**config.mk**
```make
export PLATFORM = asap7
export DESIGN_NAME = keypad_scanner
export DESIGN_NICKNAME = d
export VERILOG_FILES = /design/src/rtl/keypad_scanner.sv
export SDC_FILE = /design/constraint.sdc
export NUM_CORES = 1
export LEC_CHECK = 0
export ABC_AREA = 1
export BUFFER_PORTS_ARGS = -buffer_cell BUFx2_ASAP7_75t_R
export CAP_MARGIN = 20
export CORE_ASPECT_RATIO = 0.9
export CORE_MARGIN = 2
export CORE_UTILIZATION = 57
export CORNER = TC
export CTS_BUF_LIST = BUFx8_ASAP7_75t_R BUFx16f_ASAP7_75t_R
export DETAILED_ROUTE_END_ITERATION = 8
export HOLD_SLACK_MARGIN = 12.0
export MAX_ROUTING_LAYER = M5
export PLACE_DENSITY_LB_ADDON = 0.12
export SLEW_MARGIN = 20
export SYNTH_ARGS = -nofsm -noshare
export SYNTH_HDL_FRONTEND = slang
export SYNTH_SLANG_ARGS = --single-unit
```
**constraint.sdc**
```tcl
# times in ps, capacitances in fF
create_clock -name data_clk -period 480 [get_ports data_clk]
set_input_delay 0 -clock data_clk [delete_from_list [all_inputs] [get_ports data_clk]]
set_output_delay 0 -clock data_clk [all_outputs]
set_load 1 [all_outputs]
```
**src/rtl/keypad_scanner.sv**
```systemverilog
// 4x4 matrix keypad scanner: synchronises the rows, scans the columns, debounces
// single-key presses and queues their 4-bit codes for the MMIO Keypad word.
module keypad_scanner #(
   parameter int SCAN_DIV       = 50000,
   parameter int DEBOUNCE_SCANS = 4,
   parameter int FIFO_DEPTH     = 4
) (
   input  logic        data_clk,
   input  logic        rst,
   input  logic [3:0]  kp_row,
   output logic [3:0]  kp_col,
   input  logic        pop,
   input  logic        clr,
   output logic [31:0] key_word,
   output logic        key_pressed
);

   localparam int DIV_W = (SCAN_DIV > 1) ? $clog2(SCAN_DIV) : 1;
   localparam logic [DIV_W-1:0] DIV_LAST = DIV_W'(SCAN_DIV - 1);
   localparam int CNT_W = $clog2(DEBOUNCE_SCANS + 1);
   localparam logic [CNT_W-1:0] CNT_LAST = CNT_W'(DEBOUNCE_SCANS);
   localparam logic [CNT_W-1:0] CNT_ONE  = CNT_W'(1);
   localparam bit ONE_SCAN = (DEBOUNCE_SCANS == 1);
   localparam int PTR_W = $clog2(FIFO_DEPTH);
   localparam logic [3:0] DEPTH_C = 4'(FIFO_DEPTH);

   typedef enum logic [1:0] {S_IDLE, S_CAND, S_HELD, S_REL} state_t;

   function automatic logic [3:0] key_code(input logic [3:0] idx);
      logic [3:0] c;
      case (idx)
         4'd0:  c = 4'h1;  4'd1:  c = 4'h2;  4'd2:  c = 4'h3;  4'd3:  c = 4'hA;
         4'd4:  c = 4'h4;  4'd5:  c = 4'h5;  4'd6:  c = 4'h6;  4'd7:  c = 4'hB;
         4'd8:  c = 4'h7;  4'd9:  c = 4'h8;  4'd10: c = 4'h9;  4'd11: c = 4'hC;
         4'd12: c = 4'hE;  4'd13: c = 4'h0;  4'd14: c = 4'hF;  default: c = 4'hD;
      endcase
      return c;
   endfunction

   function automatic logic [3:0] onehot_idx(input logic [15:0] v);
      logic [3:0] i;
      i = '0;
      for (int k = 0; k < 16; k++)
         if (v[k]) i = 4'(k);
      return i;
   endfunction

   logic [3:0]       row_p0, row_p1;
   logic [3:0]       rows;
   logic [DIV_W-1:0] div;
   logic [1:0]       col;
   logic [15:0]      raw;
   logic             scan_end;

   state_t           state, state_nx;
   logic [3:0]       cand, cand_nx;
   logic [CNT_W-1:0] cnt, cnt_nx, cnt_inc;
   logic             cnt_done, raw_onehot, cand_on, cand_only;
   logic             push, key_pressed_nx;
   logic [3:0]       push_code;

   logic [3:0]       mem [FIFO_DEPTH];
   logic [PTR_W-1:0] wr_ptr, rd_ptr;
   logic [3:0]       count;
   logic             overflow, fifo_empty, fifo_full, do_push, do_pop;
   logic [3:0]       head_code;
   logic [2:0]       count_field;

   // Stage p0/p1: two-flop row synchroniser; rows idle high so reset to all ones
   always_ff @(posedge data_clk or posedge rst) begin
      if (rst) begin
         row_p0 <= 4'hF;
         row_p1 <= 4'hF;
      end else begin
         row_p0 <= kp_row;
         row_p1 <= row_p0;
      end
   end

   assign rows = ~row_p1;

   // Column scan: latch the driven column at terminal count, strobe after column 3
   always_ff @(posedge data_clk or posedge rst) begin
      if (rst) begin
         div      <= '0;
         col      <= 2'd0;
         raw      <= '0;
         scan_end <= 1'b0;
      end else begin
         scan_end <= 1'b0;
         if (div == DIV_LAST) begin
            div <= '0;
            for (int r = 0; r < 4; r++)
               raw[r*4 + int'(col)] <= rows[r];
            col      <= col + 2'd1;
            scan_end <= (col == 2'd3);
         end else begin
            div <= div + 1'b1;
         end
      end
   end

   assign kp_col = ~(4'b0001 << col);

   assign raw_onehot = (raw != 16'd0) && ((raw & (raw - 16'd1)) == 16'd0);
   assign cand_on    = raw[cand];
   assign cand_only  = (raw == (16'd1 << cand));
   assign cnt_inc    = cnt + CNT_ONE;
   assign cnt_done   = (cnt_inc == CNT_LAST);

   always_ff @(posedge data_clk or posedge rst) begin
      if (rst) begin
         state       <= S_IDLE;
         cand        <= 4'd0;
         cnt         <= '0;
         key_pressed <= 1'b0;
      end else begin
         state       <= state_nx;
         cand        <= cand_nx;
         cnt         <= cnt_nx;
         key_pressed <= key_pressed_nx;
      end
   end

   always_comb begin
      state_nx = state;
      cand_nx  = cand;
      cnt_nx   = cnt;
      if (scan_end) begin
         case (state)
            S_IDLE: if (raw_onehot) begin
               cand_nx  = onehot_idx(raw);
               cnt_nx   = CNT_ONE;
               state_nx = ONE_SCAN ? S_HELD : S_CAND;
            end
            S_CAND: if (cand_only) begin
               cnt_nx = cnt_inc;
               if (cnt_done) state_nx = S_HELD;
            end else begin
               state_nx = S_IDLE;
            end
            S_HELD: if (!cand_on) begin
               cnt_nx   = CNT_ONE;
               state_nx = ONE_SCAN ? S_IDLE : S_REL;
            end
            default: if (cand_on) begin
               state_nx = S_HELD;
            end else begin
               cnt_nx = cnt_inc;
               if (cnt_done) state_nx = S_IDLE;
            end
         endcase
      end
   end

   always_comb begin
      push = scan_end && (((state == S_IDLE) && raw_onehot && ONE_SCAN) ||
                          ((state == S_CAND) && cand_only && cnt_done));
      push_code      = key_code(cand_nx);
      key_pressed_nx = (state_nx == S_HELD) || (state_nx == S_REL);
   end

   // FIFO: decisions taken against the pre-cycle occupancy
   assign fifo_empty = (count == 4'd0);
   assign fifo_full  = (count == DEPTH_C);
   assign do_pop     = pop && !fifo_empty;
   assign do_push    = push && (!fifo_full || do_pop);

   always_ff @(posedge data_clk or posedge rst) begin
      if (rst) begin
         wr_ptr   <= '0;
         rd_ptr   <= '0;
         count    <= 4'd0;
         overflow <= 1'b0;
      end else if (clr) begin
         wr_ptr   <= '0;
         rd_ptr   <= '0;
         count    <= 4'd0;
         overflow <= 1'b0;
      end else begin
         if (do_push) wr_ptr <= wr_ptr + 1'b1;
         if (do_pop)  rd_ptr <= rd_ptr + 1'b1;
         case ({do_push, do_pop})
            2'b10:   count <= count + 4'd1;
            2'b01:   count <= count - 4'd1;
            default: count <= count;
         endcase
         if (push && !do_push) overflow <= 1'b1;
      end
   end

   always_ff @(posedge data_clk) begin
      if (do_push && !clr) mem[wr_ptr] <= push_code;
   end

   assign head_code   = fifo_empty ? 4'h0 : mem[rd_ptr];
   assign count_field = (count > 4'd7) ? 3'd7 : count[2:0];
   assign key_word    = {!fifo_empty, overflow, 19'b0, count_field, 4'b0, head_code};

endmodule

```
Word level (Yosys, flattened, before mapping)
Memories as Yosys holds them, arrays and structs flattened.
Index checks and enable logic that the tools add are counted.
{"block": "totals", "in_bits": 8, "reg_bits": 62, "mem_bits_rw": 16, "mem_count": 2, "elab_cells": 143, "mem_bits_ro": 64}
{"block": "op_classes", "n_mux": 59, "shift": 2, "n_eq_ne": 15, "n_addsub": 11, "magnitude_cmp": 10, "n_reduce_logical": 27, "n_bitwise": 3}
{"name": "(name not given)", "words": 16, "word_bits": 4, "read_ports": 1, "rd_clocked_by_memory_dff": 0, "write_ports": 0, "line_no": "31", "source": "case (idx)"}
{"name": "mem", "words": 4, "word_bits": 4, "read_ports": 1, "rd_clocked_by_memory_dff": 0, "write_ports": 1, "line_no": "62", "source": "logic [3:0] mem [FIFO_DEPTH];"}
{"cell": "4-bit two-way mux", "count": 19}
{"cell": "16-bit bitwise mux", "count": 4}
{"cell": "2-bit two-way mux", "count": 11}
{"cell": "16-bit by 1-bit adder with 16-bit output, second input constant", "count": 1}
{"cell": "16-bit bitwise AND", "count": 1}
{"cell": "16-bit equality test", "count": 1}
{"cell": "16-bit equality test, second input constant", "count": 1}
{"cell": "16-bit logical NOT", "count": 1}
{"cell": "16-bit two-way mux", "count": 1}
{"cell": "16-bit nonzero test", "count": 1}
{"cell": "1-bit by 4-bit << shifter with 16-bit output, first input constant", "count": 1}
{"cell": "16-bit by 1-bit subtractor with 16-bit output, second input constant", "count": 1}
{"cell": "3-bit two-way mux", "count": 5}
{"cell": "1-bit demux with 4-bit select", "count": 3}
{"cell": "1-bit logical AND", "count": 12}
{"cell": "1-bit two-way mux", "count": 11}
{"cell": "4-bit by 2-bit adder with 5-bit output, first input constant", "count": 2}
{"cell": "2-bit equality test, second input constant", "count": 5}
{"cell": "5-bit by 1-bit >= comparator with 1-bit output, second input constant", "count": 2}
{"cell": "4-bit by 5-bit less-than comparator with 1-bit output, second input constant", "count": 2}
{"cell": "5-bit less-than comparator, second input constant", "count": 2}
{"cell": "3-bit case mux with 3 select lines", "count": 1}
{"cell": "4-bit NOT", "count": 2}
{"cell": "4-bit case mux with 2 select lines", "count": 1}
{"cell": "25 further kinds", "count": 36}

Logic depth before layout (Yosys ltp)
Gate-level depths: netlist of the first run.
An unclocked memory read counts as a cell.
{"block": "depth", "word_depth": 19, "depth_mapped": 16, "ltp_nobuf": 15}

Worst setup path before layout of the first run
OpenSTA, ideal clock, no wires.
{"block": "synth_path", "path_type": "register to register", "from": "register cand[0]", "to": "register count[2]", "path_slack_ps": 30.1, "arrival_ps": 429.3, "path_stages_with_launch": 14, "required_time_ps": 459.4, "path_cell_list": "DFFASRHQNx1 -> INVx1 -> NOR2x1 -> AND3x1 -> XOR2x2 -> NOR2x1 -> AND3x1 -> NAND3x1 -> NAND2x1 -> INVx1 -> FAx1 -> XNOR2x2 -> XOR2x2 -> AO22x1"}
{"block": "synth_between", "elab_chain_cells": 9}
{"element": "start, declared", "line_no": "56", "source": "logic [3:0] cand, cand_nx;"}
{"element": "start signal, assigned", "line_no": "119", "source": "cand <= cand_nx;"}
{"element": "1-bit by 4-bit << shifter with 16-bit output (*)", "line_no": "107", "source": "assign cand_only = (raw == (16'd1 << cand));"}
{"element": "16-bit equality test (*)", "line_no": "107"}
{"element": "1-bit logical AND (*) (2 in a row)", "line_no": "158", "source": "((state == S_CAND) && cand_only && cnt_done));"}
{"element": "1-bit logical AND (*)", "line_no": "157", "source": "push = scan_end && (((state == S_IDLE) && raw_onehot && ONE_SCAN) ||"}
{"element": "1-bit logical AND (*)", "line_no": "167", "source": "assign do_push = push && (!fifo_full || do_pop);"}
{"element": "2-bit by 1-bit equality test with 1-bit output / 2-bit equality test (equally long branches)", "line_no": "183", "source": "case ({do_push, do_pop})"}
{"element": "4-bit case mux with 2 select lines", "line_no": "183"}
{"element": "4-bit two-way mux", "line_no": "175", "source": "end else if (clr) begin"}
{"element": "end signal, assigned", "line_no": "184", "source": "2'b10: count <= count + 4'd1;"}
{"element": "end signal, assigned", "line_no": "185", "source": "2'b01: count <= count - 4'd1;"}
{"element": "end signal, assigned", "line_no": "186", "source": "default: count <= count;"}
{"element": "end, declared", "line_no": "64", "source": "logic [3:0] count;"}
Mark *: on every way between the ends. The rest lies on a longest branch, timed or not.
A chain may end at the register's enable or synchronous reset.

Worst setup path after layout of the first run
Same ends and word-level chain as after synthesis.

==> results.py, run 1 <==
metrics = {
    "run_status": {
        "status": "completed",
    },
    "setup_path": {
        "worstSetupEndpointType": "flip-flop",
        "path_max_fanout": 8,
        "reg2reg_from": "cand[0]",
        "crit_type": "flip-flop to flip-flop",
        "required_ps": 517,
        "worstPathArrival_ps": 499,
        "crit_start": "cand[0]",
        "cp-start-kind": "flip-flop",
    },
    "logic_synthesis": {
        "ys.warnings.count": 1,
        "syn_inst": 615,
        "synth_top_area_frac": 0.2969,
        "yosys_register_bits": 77,
        "synth_cell_types": 37,
        "ys.flop_type": "DFFASRHQNx1",
        "synth_comb_area_leader": "simple AND/OR/NAND/NOR gates",
        "yosys.area_share.adder": 0.002621,
        "synth_area_leader_cell": "DFFASRHQNx1",
        "synthXorXnorAreaFrac": 0.05561,
        "synthArstFlopShare": 0.7922,
        "synth-compound-area-share": 0.2003,
        "synth.area.top_cells": "DFFASRHQNx1 (30%), OAI21x1 (6.7%), NOR2x1 (6.3%), DFFHQNx1 (6.0%), AO21x1 (5.3%)",
        "avgSynthCellArea_um2": 0.1266,
        "synth_area_um2": 77.87,
        "yosys.area_share.simple": 0.2831,
        "ys_seq_area_frac": 0.3569,
    },
    "job": {
        "maxCapViolCount": 0,
    },
    "floorplan": {
        "die_w_um": 16.32,
        "die_area_um2": 246.2,
        "core_area_um2": 132.4,
        "die_y_um": 15.09,
        "io_pins": 45,
        "start_util": 0.5882,
        "rows": 40,
    },
    "placed_design": {
        "dp.cells": 768,
        "dp_hpwl_um": 1095,
        "place_congestion": 0.6572,
        "pre_cts_ws_ps": 18.94,
        "portBuffers": 21,
    },
    "final_layout": {
        "diodes": 0,
        "finalNonFillerCells": 811,
        "fillers": 717,
        "syn_to_final_growth_pct": 11.57,
        "layout.nets": 736,
        "drive_gt1_frac": 0.2353,
    },
    "sta": {
        "fin_worst_skew_ps": 3.852,
        "setup_viol": 0,
        "layout_setup_ws_ps": 17.47,
        "period_share": 0.9636,
        "rsz0062_at_grt": "no",
        "report.final.slew_viol_count": 0,
        "worstMarginPinSlew_ps": 196.3,
        "maxSlewHeadroom": 0.3864,
        "final-hold-violation-count": 0,
        "finalSetupTns_ps": 0,
        "whs_ps": 21.79,
        "clock.fmax_ghz": 2.162,
        "fin_crit_ps": 462.5,
    },
    "detailed_routing": {
        "first_iter_violations": 123,
        "drc": 0,
        "viasPerCell": 6.379,
        "wire_per_inst_um": 1.714,
        "firstDrtPassIters": 4,
        "antenna_left": 0,
        "routed_wl_um": 1390,
        "vias": 5173,
    },
    "cts": {
        "clock_path_buffers": 2,
        "clk_latency_ps": 55,
        "cts_inserted_buffers": 9,
        "tritoncts": "built",
        "clk_pin_slew_ps": 16,
        "clock_sinks": 77,
        "cts_max_level": 3,
        "clockRootBuffer": "BUFx8",
    },
    "global_route": {
        "grt_max_degree": 44,
        "grt-ovfl-total": 0,
        "track_usage": 0.09351,
        "grt_pass1_wl_um": 2318,
        "first_global_vias": 5030,
    },
    "power_and_ir_drop": {
        "internal-power_w": 0.0002039,
        "switching_share": 0.2857,
        "total_power_w": 0.0002855,
        "p_sw_w": 0.00008159,
        "leakagePower_nw": 74.97,
        "clockPowerShare": 0.476,
        "ir_drop_mv": 1.682,
        "pwr-share-seq": 0.458,
        "p_per_area_nw_per_um2": 3286,
        "comb_power_share": 0.067,
    },
    "min_path": {
        "hold_path_class": "input port to asynchronous set/reset pin",
    },
}
-- power by group through the flow --
| stage | combinational [W] | clock (W) | sequential (W) |
|---|---|---|---|
| global placement | 0.0000149 | 0 | 0.000134 |
| finish | 0.0000190 | 0.000136 | 0.000131 |
| detailed placement | 0.0000150 | 0 | 0.000134 |
| floorplan | 0.0000158 | 0 | 0.000134 |
| global route | 0.0000205 | 0.000145 | 0.000131 |
| CTS | 0.0000185 | 0.000138 | 0.000131 |
-- cells by family (layout without fill, tap and decap cells) --
| group | after synthesis | count (layout) |
|---|---|---|
| xor gates and xnor gates | 27 | 27 |
| other | 2 | 84 |
| adders and majority gates | 1 | 1 |
| DFF | 77 | 77 |
| AOI/OAI and AO/OA | 144 | 144 |
| buffers and inverters | 138 | 172 |
| and+or+nand+nor | 226 | 226 |
-- Yosys cell counts (2+ instances only) --
master,count
DFFHQNx1,16
AND2x2,24
NAND2x2,12
AO21x1,47
INVx2,3
AOI22x1,2
BUFx6f,4
NOR3x1,4
AO22x1,8
OR3x1,10
XNOR2x2,3
OR4x1,2
NAND2x1,46
XOR2x2,24
DFFASRHQNx1,61
OR2x2,11
AND3x1,36
INVx1,92
OAI21x1,45
NAND3x1,6
AND4x1,6
NOR2x2,9
BUFx2,32
AOI21x1,32
NOR2x1,56
OA21x2,8
BUFx3,5
AOI211x1,2
-- stage by stage --
stage            util  area, um2
2_1_floorplan       -      81.46
3_3_place_gp   0.6259      82.86
3_5_place_dp   0.6259      82.86
4_1_cts        0.6556      86.79
5_1_grt        0.6563      86.88
6_report       0.6563      86.88
-- cells in the final DEF (no fill, tap or decap), types with 5 or more instances in the layout --
master,synthesis,final
AND2x2,24,24
AND3x1,36,36
AND4x1,6,6
AO21x1,47,47
AO22x1,8,8
AOI21x1,32,32
BUFx2,32,48
BUFx3,5,13
BUFx8,1,9
DFFASRHQNx1,61,61
DFFHQNx1,16,16
INVx1,92,93
INVx2,3,5
NAND2x1,46,46
NAND2x2,12,12
NAND3x1,6,6
NOR2x1,56,56
NOR2x2,9,9
OA21x2,8,8
OAI21x1,45,45
OR2x2,11,11
OR3x1,10,10
TIEHIx1,1,61
TIELOx1,1,23
XOR2x2,24,24
-- state kept, by name, indices dropped and copies added (netlist names), 2 cells and up --
register and cells:
div 16, mem 16, raw 16, cand 4, count 4, row_p0 4, row_p1 4, cnt 3
col 2, rd_ptr 2, wr_ptr 2
-- critical path: stages, from the launching register on --
cell         delay [ps]
DFFASRHQNx1          86
INVx1                21
NOR2x1               31
AND3x1               27
XOR2x2               36
NAND2x1              12
NOR2x1               11
AND2x2               23
NAND3x1              13
NAND2x1              25
INVx1                29
FAx1                 30
XNOR2x2              41
XOR2x2               33
AO22x1               23
-- per-layer routing --
metal | global-route usage | up-vias | part of all wire | wire (um)
M1 | - | 2082 | - | -
M6 | - | 0 | 0 | 0
M2 | 0.1467 | 2863 | 0.37 | 513
M5 | 0.01811 | 0 | 0.024 | 33
M7 | - | - | 0 | 0
M3 | 0.1541 | 195 | 0.52 | 724
M4 | 0.02873 | 33 | 0.086 | 119
-- final cells by class --
type,instances,area [um2],share of cell area
tie cells,84,3.674,0.04229
flip-flops and latches,77,27.79,0.3199
clock buffers,9,1.575,0.01812
multi-input cells,398,42.18,0.4855
inverters,96,4.301,0.04950
well taps,80,2.333,0.02685
clock inverters,6,0.3937,0.004531
repair buffers,61,4.636,0.05336
-- final timing paths --
| check | to | cells after the start | slack (ps) |
|---|---|---|---|
| setup / recovery | count[2] | 14 | 17 |
| hold / removal | div[5] | 4 | 22 |
| setup reg to reg | count[2] | 14 | 17 |
| hold reg to reg | row_p1[3] | 1 | 47 |
| max in group asynchronous | cnt[0] | 5 | 348 |
| min in group data_clk | rd_ptr[0] | 5 | 25 |
-- what timing repair did --
item,CTS,global route
hold buffers,27,0
resized for setup,0,0
endpoints found under the setup margin,0,1
endpoints found under the hold margin,48,0
setup buffers,0,1
No activity file was read; power rests on OpenSTA's default activity.
==> run 2: changes to the inputs <==
PLACE_DENSITY = 0.78   (was unset)
PLACE_DENSITY_LB_ADDON = unset   (was 0.12)
==> run 2 against run 1 <==
  * Global-route usage is 0.075 points lower
  * Largest cell class unchanged
  * Sequential cell count stayed put
  * Highest routed layer unchanged
  * Critical endpoint unchanged
  * Non-clock buffer count is 2 lower
  * Critical path depth is 1 lower
  * Clock power is 7% higher
  * Maximum frequency is 0.72% lower
  * Sequential share of layout area is 0.086 points lower
  * First-iteration DRC count is 4.1% lower
==> results.py, run 2 (synthesized netlist as in run 1, its figures left out) <==
metrics = {
    "run_status": {
        "status": "completed",
    },
    "floorplan": {
        "start_util": 0.5882,
        "die_y_um": 15.09,
        "rows": 40,
        "die_area_um2": 246.2,
        "core_area_um2": 132.4,
        "die_w_um": 16.32,
        "io_pins": 45,
    },
    "setup_path": {
        "r2r_cells": 13,
        "crit_buf_inv": 2,
        "crit_chain": "INVx1, NOR2x2, AND3x1, XOR2x2, AND3x1, AND2x2, NAND3x1, NAND2x1, INVx1, FAx1, XNOR2x2, XOR2x2, AO22x1",
        "path_max_fanout": 8,
        "crit_cells": 13,
        "worstPathArrival_ps": 503,
        "cp-start-kind": "flip-flop",
        "worstSetupEndpointType": "flip-flop",
        "crit_slowest_cell": "DFFASRHQNx1",
        "path_delay_family": "simple AND/OR/NAND/NOR gates",
        "slowest_delay_ps": 83,
        "required_ps": 517,
        "crit_type": "flip-flop to flip-flop",
    },
    "final_layout": {
        "seq_area_um2": 27.79,
        "syn_to_final_growth_pct": 11.87,
        "layout.nets": 734,
        "final_cell_mix": "INVx1 (91), DFFASRHQNx1 (61), TIEHIx1 (61)",
        "multiInputGateArea_um2": 42.18,
        "final_common_cell": "INVx1",
        "utilization": 0.6580,
        "diodes": 0,
        "fillers": 698,
        "drive_gt1_frac": 0.2370,
        "top_regs": "div: 16 flops, mem: 16 flops, raw: 16 flops",
    },
    "sta": {
        "fin_worst_skew_ps": 3.716,
        "whs_ps": 8.683,
        "fin_crit_ps": 465.9,
        "rsz0062_at_grt": "no",
        "worstMarginPinSlew_ps": 173.0,
        "maxSlewHeadroom": 0.4594,
        "finalSetupTns_ps": 0,
        "period_share": 0.9706,
        "final-hold-violation-count": 0,
        "report.final.slew_viol_count": 0,
        "clock.fmax_ghz": 2.146,
        "setup_viol": 0,
    },
    "detailed_routing": {
        "routed_wl_um": 1387,
        "antenna_left": 0,
        "drc": 0,
        "vias": 5171,
        "wire_per_inst_um": 1.712,
        "firstDrtPassIters": 4,
        "first_iter_violations": 118,
        "viasPerCell": 6.384,
    },
    "global_route": {
        "track_usage": 0.09277,
        "grt_pass1_wl_um": 2316,
        "grt-ovfl-total": 0,
        "grt_max_degree": 36,
        "first_global_vias": 4970,
    },
    "cts": {
        "clk_latency_ps": 55,
        "clock_path_buffers": 2,
        "tritoncts": "built",
        "clockRootBuffer": "BUFx8",
        "cts_max_level": 3,
        "cts_setup_buffers": 0,
        "cts_inserted_buffers": 9,
        "clock_sinks": 77,
        "clk_pin_slew_ps": 17,
    },
    "placed_design": {
        "place_congestion": 0.6448,
        "dp_hpwl_um": 1094,
        "portBuffers": 21,
    },
    "power_and_ir_drop": {
        "p_per_area_nw_per_um2": 3397,
        "ir_drop_mv": 1.752,
        "leakagePower_nw": 74.85,
        "total_power_w": 0.0002959,
    },
    "job": {
        "maxCapViolCount": 0,
    },
    "min_path": {
        "hold_path_class": "input port to asynchronous set/reset pin",
    },
}
run 2: what timing repair did:
item	CTS	global route
hold buffers	27	0
hold endpoints to repair	49	0
gates resized for setup	0	0
run 2: stage by stage:
step / cell area, um2 / setup WS (ps) / std cells
floorplan: 81.46 / 30.08 / 697
CTS: 87.12 / 16.93 / 810
detailed placement: 82.77 / 17.45 / 767
global placement: 82.77 / 30.94 / 767
global route: 87.12 / 3.340 / 810
finish: 87.12 / 14.11 / 810
run 2: path summary, 6_finish.rpt:
| path | startpoint | to | slack (ps) |
|---|---|---|---|
| setup / recovery | cand[1] | count[2] | 14 |
| hold / removal | rst | div[15] | 9 |
| setup reg to reg | cand[1] | count[2] | 14 |
| hold reg to reg | row_p0[0] | row_p1[0] | 47 |
| max in group asynchronous | rst | cand[3] | 357 |
| min in group data_clk | pop | rd_ptr[0] | 24 |
run 2: area by class of cell:
class | count | area share
clock inverter | 7 | 0.009205
inverter | 96 | 0.04937
sequential | 77 | 0.3190
clock buffer | 9 | 0.01808
multi-input combinational | 398 | 0.4842
timing repair buffer | 59 | 0.05121
tap | 80 | 0.02678
tie | 84 | 0.04218
run 2: worst reg2reg max path, delay by kind of cell, from the launching register on:
family	cells	stage delay, ps
flops	1	83
fa+ha+maj	1	33
buf+inv	2	65
compound gates	1	23
xor+xnor	3	110
simple gates	6	136
run 2: where the power goes:
group	total (W)	switching, W	internal [W]
sequential	0.000131	0.00000159	0.000129
clock	0.000146	0.0000756	0.0000708
combinational	0.0000190	0.0000120	0.00000696
total	0.000296	0.0000892	0.000207
run 2: routing by layer:
metal | track usage | routed length [um] | up-vias | share of wire
M5 | 0.01745 | 35 | 0 | 0.025
M6 | - | 0 | 0 | 0
M4 | 0.02776 | 117 | 35 | 0.084
M7 | - | 0 | - | 0
M1 | - | - | 2079 | -
M2 | 0.1531 | 515 | 2826 | 0.37
M3 | 0.1475 | 718 | 231 | 0.52
==> run 3: changes to the inputs <==
CTS_BUF_LIST = BUFx16f_ASAP7_75t_R   (was BUFx8_ASAP7_75t_R BUFx16f_ASAP7_75t_R)
clock period = 470 ps   (was 480 ps; I/O delays follow)
==> run 3 against run 2 <==
  * Count of clock-buffer cells in the layout stayed put
  * Global-route usage grew 0.27 points
  * Register-to-register slack worse by 4 ps
  * Final area is 2.0% higher
  * Non-clock buffer count increased by 2
  * Clock skew increased by 2.9 ps
  * Critical path type unchanged
==> results.py, run 3 (synthesized netlist as in run 1, its figures left out) <==
metrics = {
    "setup_path": {
        "r2r_cells": 13,
        "worstPathArrival_ps": 488,
        "crit_start": "cand[0]",
        "reg2reg_from": "cand[0]",
        "reg2reg_to": "count[2]",
        "crit_type": "flip-flop to flip-flop",
        "required_ps": 498,
        "worstSetupEndpointType": "flip-flop",
        "ff2ff_setup_slack_ps": 10,
        "cp-endpoint": "count[2]",
        "path_max_fanout": 8,
        "cp-start-kind": "flip-flop",
    },
    "placed_design": {
        "portBuffers": 21,
        "dp_hpwl_um": 1103,
        "place_congestion": 0.6340,
        "dp.cells": 771,
    },
    "final_layout": {
        "syn_to_final_growth_pct": 14.14,
        "layout.nets": 736,
        "diodes": 0,
        "top_regs": "div: 16 flops, mem: 16 flops, raw: 16 flops",
        "utilization": 0.6714,
        "fillers": 702,
        "final_common_cell": "INVx1",
        "final_cell_mix": "INVx1 (90), DFFASRHQNx1 (61), TIEHIx1 (61)",
        "finalNonFillerCells": 812,
        "drive_gt1_frac": 0.2432,
    },
    "sta": {
        "setup_viol": 0,
        "finalSetupTns_ps": 0,
        "period_share": 0.9778,
        "report.final.slew_viol_count": 0,
        "maxSlewHeadroom": 0.5431,
        "clock.fmax_ghz": 2.176,
        "fin_crit_ps": 459.6,
        "fin_worst_skew_ps": 6.572,
        "worstMarginPinSlew_ps": 146.2,
        "final-hold-violation-count": 0,
    },
    "floorplan": {
        "die_area_um2": 246.2,
        "rows": 40,
        "start_util": 0.5882,
        "die_w_um": 16.32,
        "core_area_um2": 132.4,
        "die_y_um": 15.09,
        "io_pins": 45,
    },
    "cts": {
        "cts_inserted_buffers": 9,
        "clk_latency_ps": 50,
        "clockRootBuffer": "BUFx16f",
        "cts_max_level": 3,
        "clock_sinks": 77,
        "clock_path_buffers": 2,
        "tritoncts": "built",
        "clk_pin_slew_ps": 12,
    },
    "detailed_routing": {
        "wire_per_inst_um": 1.738,
        "viasPerCell": 6.446,
        "drc": 0,
        "antenna_left": 0,
        "routed_wl_um": 1411,
        "first_iter_violations": 78,
        "vias": 5234,
        "firstDrtPassIters": 4,
    },
    "power_and_ir_drop": {
        "ir_drop_mv": 2.047,
        "leakagePower_nw": 78.87,
        "p_per_area_nw_per_um2": 4290,
    },
    "global_route": {
        "first_global_vias": 5041,
        "grt_pass1_wl_um": 2378,
        "grt-ovfl-total": 0,
        "track_usage": 0.09549,
        "grt_max_degree": 33,
    },
    "run_status": {
        "status": "completed",
    },
    "job": {
        "maxCapViolCount": 0,
    },
    "min_path": {
        "hold_path_class": "input port to flip-flop",
        "whs_path_depth": 4,
    },
}
-- run 3: metrics by stage --
stage | cell area (um2) | total power [W] | setup WS, ps | hold WS, ps
after floorplan | 81.46 | 0.0001528 | 20.08 | -10.38
after global placement | 83.12 | 0.0001521 | 18.61 | 5.583
after detailed placement | 83.12 | 0.0001523 | 5.505 | 5.534
after CTS | 88.34 | 0.0003834 | 2.032 | 13.49
after global routing | 88.88 | 0.0003928 | -1.382 | 16.10
final | 88.88 | 0.0003813 | 10.42 | 16.48
-- run 3: power breakdown --
part	internal, W	switching, W
Sequential	0.000133	0.00000161
Clock	0.000138	0.0000901
Combinational	0.00000658	0.0000121
Total	0.000277	0.000104
-- run 3: worst min path at each step --
stage | start | to | slack [ps]
after global placement | kp_row[2] | row_p0[2] | 6
after floorplan | kp_row[0] | row_p0[0] | -10
final | pop | rd_ptr[0] | 16
after global routing | pop | rd_ptr[0] | 16
after CTS | rst | col[1] | 13
after detailed placement | kp_row[1] | row_p0[1] | 6
-- run 3: what timing repair did --
action                     4_1_cts  5_1_grt
hold buffers                    21        0
setup buffers                    0        4
hold endpoints to repair        41        0
setup endpoints to repair        0        1
resized for setup                0        3
-- run 3: layer usage --
metal | track usage | vias up | wire length, um
M6 | - | 0 | 0
M2 | 0.1556 | 2857 | 509
M1 | - | 2083 | -
M5 | 0.01909 | 0 | 37
M3 | 0.1546 | 259 | 738
M4 | 0.02600 | 35 | 125
M7 | - | - | 0
-- run 3: final cells by class --
| class | instances | area, um2 | share of cell area |
|---|---|---|---|
| clock buffer | 9 | 2.887 | 0.03248 |
| clock inverter | 7 | 0.8019 | 0.009022 |
| inverter | 96 | 4.316 | 0.04856 |
| multi-input combinational | 398 | 42.30 | 0.4759 |
| sequential | 77 | 27.79 | 0.3127 |
| tap | 80 | 2.333 | 0.02625 |
| tie | 84 | 3.674 | 0.04134 |
| timing repair buffer | 61 | 4.782 | 0.05381 |
-- run 3: worst max-delay path: stages, from the launching register on --
cell and delay, ps:
DFFASRHQNx1 80, BUFx3 33, NOR2x2 20, AND3x1 30
XOR2x2 28, NOR2x1 13, AND3x1 32, NAND3x1 16
NAND2x1 25, INVx1 29, FAx1 32, XNOR2x2 42
XOR2x2 33, AO22x1 22
